## src/rtl/vga_sync_monitor.sv

```systemverilog
// Receive-side VGA timing checker: validates an active-low hsync/vsync pair against the
// configured raster, rebuilds pixel coordinates from the syncs, and reports lock/errors.
module vga_sync_monitor #(
    parameter int unsigned H_ACTIVE    = 640,
    parameter int unsigned H_FP        = 16,
    parameter int unsigned H_SYNC      = 96,
    parameter int unsigned H_BP        = 48,
    parameter int unsigned V_ACTIVE    = 480,
    parameter int unsigned V_FP        = 10,
    parameter int unsigned V_SYNC      = 2,
    parameter int unsigned V_BP        = 33,
    parameter int unsigned LOCK_FRAMES = 2
) (
    input  logic        clk_25MHz,
    input  logic        reset,
    input  logic        hsync,
    input  logic        vsync,
    input  logic        clr_err,
    output logic [9:0]  rx_x,
    output logic [9:0]  rx_y,
    output logic        rx_valid,
    output logic        locked,
    output logic        frame_start,
    output logic [15:0] frame_count,
    output logic        err_hperiod,
    output logic        err_hwidth,
    output logic        err_vperiod,
    output logic        err_vwidth
);

    localparam logic [10:0] HTotal = 11'(H_ACTIVE + H_FP + H_SYNC + H_BP);
    localparam logic [10:0] HStart = 11'(H_SYNC + H_BP);
    localparam logic [10:0] HEnd   = 11'(H_SYNC + H_BP + H_ACTIVE - 1);
    localparam logic [9:0]  VTotal = 10'(V_ACTIVE + V_FP + V_SYNC + V_BP);
    localparam logic [9:0]  VStart = 10'(V_SYNC + V_BP);
    localparam logic [9:0]  VEnd   = 10'(V_SYNC + V_BP + V_ACTIVE - 1);
    localparam logic [7:0]  HSyncW = 8'(H_SYNC);
    localparam logic [9:0]  VSyncW = 10'(V_SYNC);
    localparam logic [3:0]  LockN  = 4'(LOCK_FRAMES);

    typedef enum logic [1:0] {StSearch = 2'd0, StAcquire = 2'd1, StLocked = 2'd2} state_e;

    state_e      state_q, state_d;
    logic        hs_q, hs_d, hs_prev_q, hs_prev_d;
    logic        vs_q, vs_d, vs_prev_q, vs_prev_d;
    logic [10:0] hcount_q, hcount_d;
    logic [9:0]  vcount_q, vcount_d;
    logic [7:0]  hlow_q, hlow_d;
    logic [9:0]  vlow_q, vlow_d;
    logic        hseen_q, hseen_d, vseen_q, vseen_d;
    logic        hlow_valid_q, hlow_valid_d, vlow_valid_q, vlow_valid_d;
    logic        vpend_q, vpend_d;
    logic [3:0]  good_q, good_d;
    logic        frame_bad_q, frame_bad_d;
    logic [15:0] frame_count_q, frame_count_d;
    logic        frame_start_q, frame_start_d;
    logic        err_hper_q, err_hper_d, err_hwid_q, err_hwid_d;
    logic        err_vper_q, err_vper_d, err_vwid_q, err_vwid_d;
    logic [9:0]  rx_x_q, rx_x_d, rx_y_q, rx_y_d;
    logic        rx_valid_q, rx_valid_d;

    logic hfall, hrise, vfall, vrise, anchor;
    logic hper_ev, hwid_ev, vper_ev, vwid_ev, err_ev;
    logic hwin, vwin;

    assign hfall  = hs_prev_q & ~hs_q;
    assign hrise  = ~hs_prev_q & hs_q;
    assign vfall  = vs_prev_q & ~vs_q;
    assign vrise  = ~vs_prev_q & vs_q;
    // A vfall coinciding with hfall makes that same hfall the anchor.
    assign anchor = hfall & (vpend_q | vfall);

    // Counters, event detection and sticky error flags.
    always_comb begin
        hs_d         = hsync;
        hs_prev_d    = hs_q;
        vs_d         = vsync;
        vs_prev_d    = vs_q;
        hcount_d     = hcount_q;
        vcount_d     = vcount_q;
        hlow_d       = hlow_q;
        vlow_d       = vlow_q;
        hseen_d      = hseen_q;
        vseen_d      = vseen_q;
        hlow_valid_d = hlow_valid_q;
        vlow_valid_d = vlow_valid_q;
        vpend_d      = vpend_q;
        hper_ev      = 1'b0;
        hwid_ev      = 1'b0;
        vper_ev      = 1'b0;
        vwid_ev      = 1'b0;

        if (hfall) begin
            hcount_d     = '0;
            hseen_d      = 1'b1;
            hlow_valid_d = 1'b1;
            if (hseen_q && (hcount_q + 11'd1 != HTotal)) hper_ev = 1'b1;
        end else if (hcount_q != '1) begin
            hcount_d = hcount_q + 11'd1;
        end

        // Width is only judged for a low pulse whose falling edge was observed.
        if (hrise) begin
            if (hlow_valid_q && (hlow_q != HSyncW)) hwid_ev = 1'b1;
            hlow_d = '0;
        end else if (!hs_q && (hlow_q != '1)) begin
            hlow_d = hlow_q + 8'd1;
        end

        if (vfall) begin
            vpend_d      = 1'b1;
            vlow_valid_d = 1'b1;
        end
        if (anchor) begin
            vpend_d  = 1'b0;
            vcount_d = '0;
            vseen_d  = 1'b1;
            if (vseen_q && (vcount_q + 10'd1 != VTotal)) vper_ev = 1'b1;
        end else if (hfall && (vcount_q != '1)) begin
            vcount_d = vcount_q + 10'd1;
        end

        if (vrise) begin
            if (vlow_valid_q && (vlow_q != VSyncW)) vwid_ev = 1'b1;
            vlow_d = '0;
        end else if (hfall && !vs_q && (vlow_q != '1)) begin
            vlow_d = vlow_q + 10'd1;
        end

        err_ev        = hper_ev | hwid_ev | vper_ev | vwid_ev;
        frame_start_d = anchor;
        // A new error in the same cycle as clr_err survives the clear.
        err_hper_d    = (err_hper_q & ~clr_err) | hper_ev;
        err_hwid_d    = (err_hwid_q & ~clr_err) | hwid_ev;
        err_vper_d    = (err_vper_q & ~clr_err) | vper_ev;
        err_vwid_d    = (err_vwid_q & ~clr_err) | vwid_ev;

        hwin       = (hcount_q >= HStart) && (hcount_q <= HEnd);
        vwin       = (vcount_q >= VStart) && (vcount_q <= VEnd);
        rx_x_d     = hwin ? 10'(hcount_q - HStart) : '0;
        rx_y_d     = vwin ? (vcount_q - VStart) : '0;
        rx_valid_d = (state_q == StLocked) && hwin && vwin;
    end

    // Lock state machine.
    always_comb begin
        state_d       = state_q;
        good_d        = good_q;
        frame_bad_d   = frame_bad_q;
        frame_count_d = frame_count_q;

        case (state_q)
            StSearch: begin
                if (anchor) begin
                    state_d     = StAcquire;
                    good_d      = '0;
                    frame_bad_d = 1'b0;
                end
            end
            StAcquire: begin
                if (anchor) begin
                    frame_bad_d = 1'b0;
                    if (frame_bad_q || err_ev) begin
                        good_d = '0;
                    end else begin
                        good_d = good_q + 4'd1;
                        if (good_q + 4'd1 == LockN) state_d = StLocked;
                    end
                end else if (err_ev) begin
                    frame_bad_d = 1'b1;
                end
            end
            StLocked: begin
                if (err_ev) begin
                    state_d = StSearch;
                end else if (anchor) begin
                    frame_count_d = frame_count_q + 16'd1;
                end
            end
            default: state_d = StSearch;
        endcase
    end

    always_ff @(posedge clk_25MHz or negedge reset) begin
        if (!reset) begin
            state_q       <= StSearch;
            hs_q          <= 1'b1;
            hs_prev_q     <= 1'b1;
            vs_q          <= 1'b1;
            vs_prev_q     <= 1'b1;
            hcount_q      <= '0;
            vcount_q      <= '0;
            hlow_q        <= '0;
            vlow_q        <= '0;
            hseen_q       <= 1'b0;
            vseen_q       <= 1'b0;
            hlow_valid_q  <= 1'b0;
            vlow_valid_q  <= 1'b0;
            vpend_q       <= 1'b0;
            good_q        <= '0;
            frame_bad_q   <= 1'b0;
            frame_count_q <= '0;
            frame_start_q <= 1'b0;
            err_hper_q    <= 1'b0;
            err_hwid_q    <= 1'b0;
            err_vper_q    <= 1'b0;
            err_vwid_q    <= 1'b0;
            rx_x_q        <= '0;
            rx_y_q        <= '0;
            rx_valid_q    <= 1'b0;
        end else begin
            state_q       <= state_d;
            hs_q          <= hs_d;
            hs_prev_q     <= hs_prev_d;
            vs_q          <= vs_d;
            vs_prev_q     <= vs_prev_d;
            hcount_q      <= hcount_d;
            vcount_q      <= vcount_d;
            hlow_q        <= hlow_d;
            vlow_q        <= vlow_d;
            hseen_q       <= hseen_d;
            vseen_q       <= vseen_d;
            hlow_valid_q  <= hlow_valid_d;
            vlow_valid_q  <= vlow_valid_d;
            vpend_q       <= vpend_d;
            good_q        <= good_d;
            frame_bad_q   <= frame_bad_d;
            frame_count_q <= frame_count_d;
            frame_start_q <= frame_start_d;
            err_hper_q    <= err_hper_d;
            err_hwid_q    <= err_hwid_d;
            err_vper_q    <= err_vper_d;
            err_vwid_q    <= err_vwid_d;
            rx_x_q        <= rx_x_d;
            rx_y_q        <= rx_y_d;
            rx_valid_q    <= rx_valid_d;
        end
    end

    assign rx_x        = rx_x_q;
    assign rx_y        = rx_y_q;
    assign rx_valid    = rx_valid_q;
    assign locked      = (state_q == StLocked);
    assign frame_start = frame_start_q;
    assign frame_count = frame_count_q;
    assign err_hperiod = err_hper_q;
    assign err_hwidth  = err_hwid_q;
    assign err_vperiod = err_vper_q;
    assign err_vwidth  = err_vwid_q;

endmodule

```

## config.mk

```make
export PLATFORM = ihp-sg13g2
export DESIGN_NAME = vga_sync_monitor
export DESIGN_NICKNAME = d
export VERILOG_FILES = /design/src/rtl/vga_sync_monitor.sv
export SDC_FILE = /design/constraint.sdc
export NUM_CORES = 1
export LEC_CHECK = 0
export BUFFER_PORTS_ARGS = -buffer_cell sg13g2_buf_2
export CAP_MARGIN = 30
export CORE_MARGIN = 20
export CORE_UTILIZATION = 35
export DETAILED_ROUTE_END_ITERATION = 16
export GPL_ROUTABILITY_DRIVEN = 0
export MAX_ROUTING_LAYER = Metal4
export SKIP_LAST_GASP = 1
export SLEW_MARGIN = 5
export SYNTH_ARGS = -nofsm -noshare
export SYNTH_HDL_FRONTEND = slang
export SYNTH_SLANG_ARGS = --single-unit
export TNS_END_PERCENT = 1
```

## constraint.sdc

```tcl
create_clock -name clk_25MHz -period 1.3 [get_ports clk_25MHz]
set_input_delay 0 -clock clk_25MHz [delete_from_list [all_inputs] [get_ports clk_25MHz]]
set_output_delay 0 -clock clk_25MHz [all_outputs]
set_load 0.005 [all_outputs]
```

# Word level (Yosys, flattened, before mapping)
# Cells that the tools add are included.
# W data, S select, Z words.
[word_totals]
inputBits = 5
elab_cells = 136
output_inout_bits = 43
ff_bits = 96
[op_classes]
n_lt_le_gt_ge = 4
eq_ne = 17
muxes = 34
n_bitwise = 23
add_sub_neg = 8
n_reduce_logical = 26
[ops]
columns = ["op", "count"]
rows = [
  ["$mux W10", 6],
  ["$ne A10 B10 Y1 const B", 3],
  ["$mux W11", 2],
  ["$add A10 B1 Y10 const B", 2],
  ["$add A16 B1 Y16 const B", 1],
  ["$mux W8", 2],
  ["$mux W1", 13],
  ["$logic_and A1 B1 Y1", 12],
  ["$mux W4", 3],
  ["$reduce_bool A2 Y1", 6],
  ["$add A11 B1 Y11 const B", 1],
  ["$ge A11 B8 Y1 const B", 1],
  ["$le A11 B10 Y1 const B", 1],
  ["$ne A11 B10 Y1 const B", 1],
  ["$ne A11 B11 Y1 const B", 1],
  ["$ge A10 B6 Y1 const B", 1],
  ["$le A10 B10 Y1 const B", 1],
  ["$mux W2", 5],
  ["$ne A10 B2 Y1 const B", 1],
  ["$sub A10 B6 Y10 const B", 1],
  ["$sub A10 B8 Y10 const B", 1],
  ["$and A1 B1 Y1", 9],
  ["$reduce_and A3 Y1", 3],
  ["$add A8 B1 Y8 const B", 1],
  ["18 further kinds", 34],
]

# Longest topological paths before layout
# Gate-level depths: netlist of run 1.
[logic_depth]
word_depth = 12
ltp_mapped = 9

# Worst setup path after synthesis of run 1
# Ideal clock, no wire load.
[synth_path]
path_type = "register to register"
start = "reg vcount_q[2]"
end = "reg frame_count_q[14], in the netlist frame_count[14]"
stages_incl_launch_ff = 9
synth_period_minus_slack_ns = 1.340
n_path_buf = 2
setup_slack_ns = -0.040
arrival_time_ns = 1.214
setup_time_ns = 0.126
path_cell_list = "dfrbpq_1 buf_8 and4_2 and3_2 mux2_2 a21oi_2 buf_8 nor3_2 xor2_1"
[synth_between]
elab_chain_len = 9
[synth_lines]
columns = ["element", "line_no", "source"]
rows = [
  ["start: declaration", "47", "logic [9:0] vcount_q, vcount_d;"],
  ["start signal: assignment", "218", "vcount_q <= vcount_d;"],
  ["$add A10 B1 Y10", "118", "if (vseen_q && (vcount_q + 10'd1 != VTotal)) vper_ev = 1'b1;"],
  ["$ne A10 B10 Y1", "118", ""],
  ["$logic_and A1 B1 Y1", "118", ""],
  ["$mux W1", "118", ""],
  ["$mux W1", "114", "if (anchor) begin"],
  ["$or A1 B1 Y1 (2 in a row)", "130", "err_ev = hper_ev | hwid_ev | vper_ev | vwid_ev;"],
  ["$not A1 Y1 (no line)", "n/a", ""],
  ["$reduce_and A3 Y1 (no line)", "n/a", ""],
  ["end signal: assignment", "228", "frame_count_q <= frame_count_d;"],
  ["end: declaration", "55", "logic [15:0] frame_count_q, frame_count_d;"],
]
# No other way between the ends.
# A chain may end at the register's enable or synchronous reset.

# Worst setup path after layout of run 1
[layout_path]
start = "reg vlow_q[5]"
end = "reg frame_count_q[10], in the netlist frame_count[10]"
[layout_between]
elab_chain_len = 7
[layout_lines]
columns = ["element", "line_no", "source"]
rows = [
  ["start: declaration", "49", "logic [9:0] vlow_q, vlow_d;"],
  ["start signal: assignment", "220", "vlow_q <= vlow_d;"],
  ["$ne A10 B2 Y1", "124", "if (vlow_valid_q && (vlow_q != VSyncW)) vwid_ev = 1'b1;"],
  ["$logic_and A1 B1 Y1", "124", ""],
  ["$mux W1", "124", ""],
  ["$mux W1", "123", "if (vrise) begin"],
  ["$or A1 B1 Y1", "130", ""],
  ["$not A1 Y1 (no line)", "n/a", ""],
  ["$reduce_and A3 Y1 (no line)", "n/a", ""],
]
# No other way between the ends.

==> results of run 1 <==
-- registers in the layout, indices dropped and copies added (netlist names), 2 cells and up --
register,flops
vlow_q,10
hlow_q,8
good_q,4
state_q,2
vcount_q,10
rx_x,10
hcount_q,11
frame_count,16
rx_y,9
-- per-layer routing --
layer / GRT usage / up-vias
Metal3: 0.0752 / 44
Metal4: 0 / 0
Metal1: - / 1926
Metal5: - / -
Metal2: 0.133 / 1599
-- worst min-delay path by stage --
stage | to | slack, ns | from | cells after the start
floorplan | hs_prev_d$_DFF_PN1_ | 0.05 | hsync | 1
global placement | vs_prev_d$_DFF_PN1_ | 0.11 | vsync | 2
detailed placement | hs_prev_d$_DFF_PN1_ | 0.12 | hsync | 2
CTS | vs_prev_d$_DFF_PN1_ | 0.17 | vsync | 3
global route | vs_prev_d$_DFF_PN1_ | 0.17 | vsync | 3
finish | vs_prev_d$_DFF_PN1_ | 0.18 | vsync | 3
-- report_power, final --
part | switching, mW | internal (mW) | total [mW]
Combinational | 0.222 | 0.167 | 0.388
Sequential | 0.0399 | 4.08 | 4.12
Clock | 0.854 | 1.84 | 2.70
-- area by class of cell --
cell class	count	area, sq um	area share
flip-flops and latches	95	4660	0.456
multi-input cells	315	3270	0.320
repair buffers	165	1420	0.139
tie cells	1	7.26	0.000710
clock inverters	1	5.44	0.000533
clock buffers	17	749	0.0734
inverters	19	105	0.0103
-- cells by family after synthesis --
logic type / share of synthesized area
AO/OA/AOI/OAI: 0.0668
XOR/XNOR: 0.0726
buffers and inverters: 0.0577
flip-flops: 0.555
multiplexers: 0.00454
other: 0.000865
AND/OR/NAND/NOR: 0.243
-- repair_timing --
action                                 CTS  global route
pin swaps                                8             7
endpoints found under the hold margin    7             0
resized for setup                        6             6
hold buffers                             4             0
setup endpoints to repair               28            45
setup buffers                            2             2
-- cells in the final DEF (no fill, tap or decap), types with 6 or more instances in the layout --
cell / count
xnor2_1: 17
and2_1: 17
xor2_1: 25
nand3_1: 19
nor3_2: 9
a21oi_1: 26
buf_16: 16
nand4_1: 13
buf_1: 102
nand2_1: 35
nor3_1: 12
nor4_2: 7
nand2b_1: 13
buf_2: 52
inv_1: 19
nor4_1: 7
dfrbpq_1: 94
nor2b_1: 14
nor2_1: 48
o21ai_1: 20
buf_8: 6
-- worst max-delay path, stage by stage, from the launching register on --
cell	delay (ns)
dfrbpq_2	0.19
nor4_2	0.13
nand4_1	0.14
a22oi_1	0.15
nand4_1	0.16
buf_4	0.13
buf_8	0.10
nor3_2	0.12
xor2_1	0.16
==> impl_metrics.ini, run 1 <==
[logic_synthesis]
synthDistinctLibCells = 38
synthTopCellsByArea = dfrbpq_1 55%, xor2_1 4.3%, nor2_1 4.2%
ys_top_cells_by_count = 95 x dfrbpq_1, 48 x nor2_1, 35 x nand2_1
synth_top_cell_by_area = dfrbpq_1
yosysWarnings = 1
yosysMostFrequentCell = dfrbpq_1
synth_seq_cells = 95
syn_inst = 459
synth.top_cell.area_share = 0.555
syn_nets = 464
syn_area_per_cell_sq_um = 18.3
syn_area_sq_um = 8390
yosysSeqAreaShare = 0.555
synth_ff_type = dfrbpq_1

[outcome]
status = finished with violations
violations = max-fanout violations, negative setup slack

[critical_path]
rrSetupSlack_ns = -0.12
crit_path_end = frame_count[10]$_DFFE_PN0P_
crit_required_ns = 1.45
worst_r2r_path_depth = 8
critPathArrivalTime_ns = 1.57
critPathKind = reg -> reg
crit_start = vlow_q[5]$_DFFE_PN0P_
reg2reg_from = vlow_q[5]$_DFFE_PN0P_
end_kind = flip-flop
crit_fanout = 8
critPathLaunchType = flip-flop
r2r_end = frame_count[10]$_DFFE_PN0P_

[die]
io_pins = 48
die_w_um = 195
die_y_um = 195
nWellTaps = 0
start_util = 0.359
num_rows = 40
core-area_sq_um = 23400
die_area_sq_um = 38000

[route]
via_per_inst = 5.82
top_layer_used = Metal4
initialDrtViolationCount = 132
drc = 0
drt_pre_antenna_iters = 4
final_antenna_net_count = 0
vias = 3569
wl_per_cell_um = 23.1
wl_um = 14100
wl_metal4_um = 154
wl_metal3_um = 5770
wl_metal2_um = 8210

[clock_tree]
ctsRootBufferMaster = buf_8
cts_max_level = 4
cts_buffers = 17
tritoncts = built
cts_sinks = 95
clkSlewWorstSetupHoldPaths_ns = 0.03
clk_path_buf_depth = 2
clk_latency_ns = 0.30

[global_routing]
grt_usage = 0.0700
grt-ovfl-total = 0
grt_first_pass_wirelength_um = 22700
antenna_found_initial = 0
grt_max_degree = 17
grt_pass1_vias = 3729

[sta]
max_slew.worst_pin.slew_ns = 0.247
slew_violations = 0
drv_fanout = 1
finalCriticalPeriod_ns = 1.42
finalSetupViolCount = 29
rsz0062_at_grt = true
fmax_mhz = 707
relSlewSlack = 0.901
hold_ws_ns = 0.179
tns_ns = -1.51
hold_violations = 0
finClkSkew_ns = 0.00829
setup_slack_ns = -0.115
fin_crit_sh = 1.09

[power_and_ir_drop]
finalPower_mw = 7.21
p_leak_nw = 886
power_density_nw_per_um2 = 706
peakVddDrop_uv = 18700

[layout]
antenna_cells = 0
post-route-util = 0.437
final_cell_area_sq_um = 10200
post_layout_nonfiller_instances = 613
nNetsFinal = 619
area_delta_synth_final_pct = 21.7
drive_gt1_frac = 0.168
fillCellCount = 1385

[placed_design]
hpwl_um = 10900
placedCellCount = 587
io_buffers = 46
place_area_sq_um = 9280
pre_cts_ws_ns = -0.191

[job]
drv_cap = 0

[worst_hold_path]
hp-class = in -> reg
Note: power is estimated with default switching activity, not from simulation.
==> inputs of run 2 (changes only) <==
--- a/config.mk
+++ b/config.mk
@@ -5,6 +5,7 @@
 export SDC_FILE = /design/constraint.sdc
 export NUM_CORES = 1
 export LEC_CHECK = 0
+export ABC_AREA = 1
 export BUFFER_PORTS_ARGS = -buffer_cell sg13g2_buf_2
 export CAP_MARGIN = 30
 export CORE_MARGIN = 20
==> run 2 against run 1 <==
  * The run still ends with max-fanout violations, negative setup slack unresolved
  * Register-to-register slack worse by 0.16 ns
  * Sequential power grew 2%
  * Highest routed layer unchanged
  * Final area is 2.9% higher
  * Utilization grew 3.7 points
  * Die area decreased by 4.2%
  * Sequential cell count did not move
  * Worst setup slack got worse by 0.16 ns
  * Global-route usage increased by 0.61 points
  * Total power increased by 5.1%
  * Critical path depth grew 7
  * Sequential share of layout area fell by 1.2 points
==> impl_metrics.ini, run 2 <==
[outcome]
status = finished with violations
violations = max-fanout violations, negative setup slack

[die]
start_util = 0.359
num_rows = 39
core-area_sq_um = 22100
nWellTaps = 0
io_pins = 48
die_area_sq_um = 36400
die_w_um = 191
die_y_um = 191

[sta]
rsz0062_at_grt = true
tns_ns = -8.32
fin_crit_sh = 1.21
slew_violations = 0
fmax_mhz = 635
setup_slack_ns = -0.275
finalCriticalPeriod_ns = 1.57
drv_fanout = 1
max_slew.worst_pin.slew_ns = 0.229
finalSetupViolCount = 51
hold_ws_ns = 0.0159
hold_violations = 0
finClkSkew_ns = 0.00452
relSlewSlack = 0.909

[logic_synthesis]
yosysSeqAreaShare = 0.586
synth_ff_type = dfrbpq_1
ys_top_cells_by_count = 95 x dfrbpq_1, 82 x nor2_1, 78 x inv_1, 78 x nand2_1, 30 x o21ai_1
yosysWarnings = 1
synth_top_cell_by_area = dfrbpq_1
syn_nets = 503
syn_area_sq_um = 7950
synthDistinctLibCells = 25
syn_area_per_cell_sq_um = 16.0
syn_inst = 498
synth.top_cell.area_share = 0.586
synth_seq_cells = 95
yosysMostFrequentCell = dfrbpq_1
synthTopCellsByArea = dfrbpq_1 59%, nor2_1 7.5%, nand2_1 7.1%

[worst_hold_path]
hp-class = in -> async

[layout]
nNetsFinal = 723
post-route-util = 0.475
post_layout_nonfiller_instances = 731
drive_gt1_frac = 0.156
final_cell_mix = 157 x buf_1, 90 x dfrbpq_1, 81 x nor2_1
layout_commonest_cell = buf_1
area_delta_synth_final_pct = 32.3
final_cell_area_sq_um = 10500
regArea_sq_um = 4660
largest_reg_flops = 16
multi_input_area_sq_um = 2820
fillCellCount = 1319
antenna_cells = 0

[route]
wl_metal3_um = 5920
drt_pre_antenna_iters = 4
via_per_inst = 5.24
drc = 0
wl_metal4_um = 275
final_antenna_net_count = 0
wl_metal2_um = 7790
wl_um = 14000
wl_per_cell_um = 19.1
vias = 3830
initialDrtViolationCount = 145

[global_routing]
grt_first_pass_wirelength_um = 23400
grt-ovfl-total = 0
grt_pass1_vias = 4020
antenna_found_initial = 0
grt_usage = 0.0761
grt_max_degree = 17

[clock_tree]
cts_buffers = 17
ctsRootBufferMaster = buf_8
clkSlewWorstSetupHoldPaths_ns = 0.03
clk_latency_ns = 0.30
clk_path_buf_depth = 2
cts_sinks = 95
tritoncts = built
cts_max_level = 4

[placed_design]
place_area_sq_um = 9440
io_buffers = 46
placedCellCount = 680
pre_cts_ws_ns = -0.279
hpwl_um = 10700

[critical_path]
critPathLaunchType = flip-flop
crit_fanout = 6
crit_required_ns = 1.48
cpMaxStageDelayCell = dfrbpq_2
end_kind = flip-flop
reg2reg_from = hcount_q[1]$_DFFE_PN0P_
worstPathCellList = nand2_2 > nor3_2 > buf_2 > nand3_1 > xnor2_1 > nor2_2 > nand2_2 > nand2_1 > nand2b_1 > nor2b_1 > nand2_2 > nor2_2 > buf_8 > nand2_1 > xnor2_1
critPathArrivalTime_ns = 1.75
crit_start = hcount_q[1]$_DFFE_PN0P_
critPathKind = reg -> reg
cpMostUsedCell = nand2_2
cpPeakStageDelay_ns = 0.19

[power_and_ir_drop]
p_leak_nw = 786
power_density_nw_per_um2 = 721
peakVddDrop_uv = 11300
finalPower_mw = 7.58

[job]
drv_cap = 0
run 2: power breakdown:
part / total (mW) / internal [mW] / switching [mW]
logic: 0.512 / 0.209 / 0.303
clock network: 2.87 / 1.96 / 0.902
registers: 4.20 / 4.14 / 0.0560
run 2: logic make-up (layout without fill, tap and decap cells):
kind of cell | Yosys count | after routing | share of synthesized area
AND/OR/NAND/NOR | 238 | 238 | 0.245
flip-flops | 95 | 95 | 0.586
buffers and inverters | 85 | 318 | 0.0619
AO/OA/AOI/OAI | 58 | 58 | 0.0678
XOR/XNOR | 21 | 21 | 0.0384
other | 1 | 1 | 0.000913
run 2: layout make-up:
class,count,share of cell area
clock inverters,1,0.000518
repair buffers,205,0.163
tie cells,1,0.000690
clock buffers,31,0.0810
multi-input cells,317,0.268
flip-flops and latches,95,0.444
inverters,81,0.0426
run 2: worst paths after layout:
kind | to | depth (start not counted) | slack, ns
setup / recovery | frame_count[1]$_DFFE_PN0P_ | 15 | -0.27
hold / removal | hcount_q[7]$_DFFE_PN0P_ | 1 | 0.02
setup reg to reg | frame_count[1]$_DFFE_PN0P_ | 15 | -0.27
hold reg to reg | vs_prev_q$_DFF_PN1_ | 0 | 0.25
max in group asynchronous | frame_count[3]$_DFFE_PN0P_ | 3 | 0.90
min in group clk_25MHz | hs_prev_d$_DFF_PN1_ | 3 | 0.17
run 2: per-layer routing:
| metal | part of all wire | track usage | vias up |
|---|---|---|---|
| Metal5 | 0 | - | - |
| Metal4 | 0.020 | 0.000493 | 0 |
| Metal3 | 0.42 | 0.0827 | 53 |
| Metal2 | 0.56 | 0.143 | 1678 |
| Metal1 | - | - | 2099 |
run 2: what timing repair did:
action,CTS,global route
hold buffers,3,0
resized for setup,6,5
endpoints found under the hold margin,6,0
pin swaps,5,6
endpoints found under the setup margin,47,71
setup buffers,16,3
run 2: worst max-delay path: cells and delay by family, from the launching register on:
kind          cells  cell delay, ns
buf+inv           2            0.20
simple gates     11            0.83
xor+xnor          2            0.25
flops             1            0.19
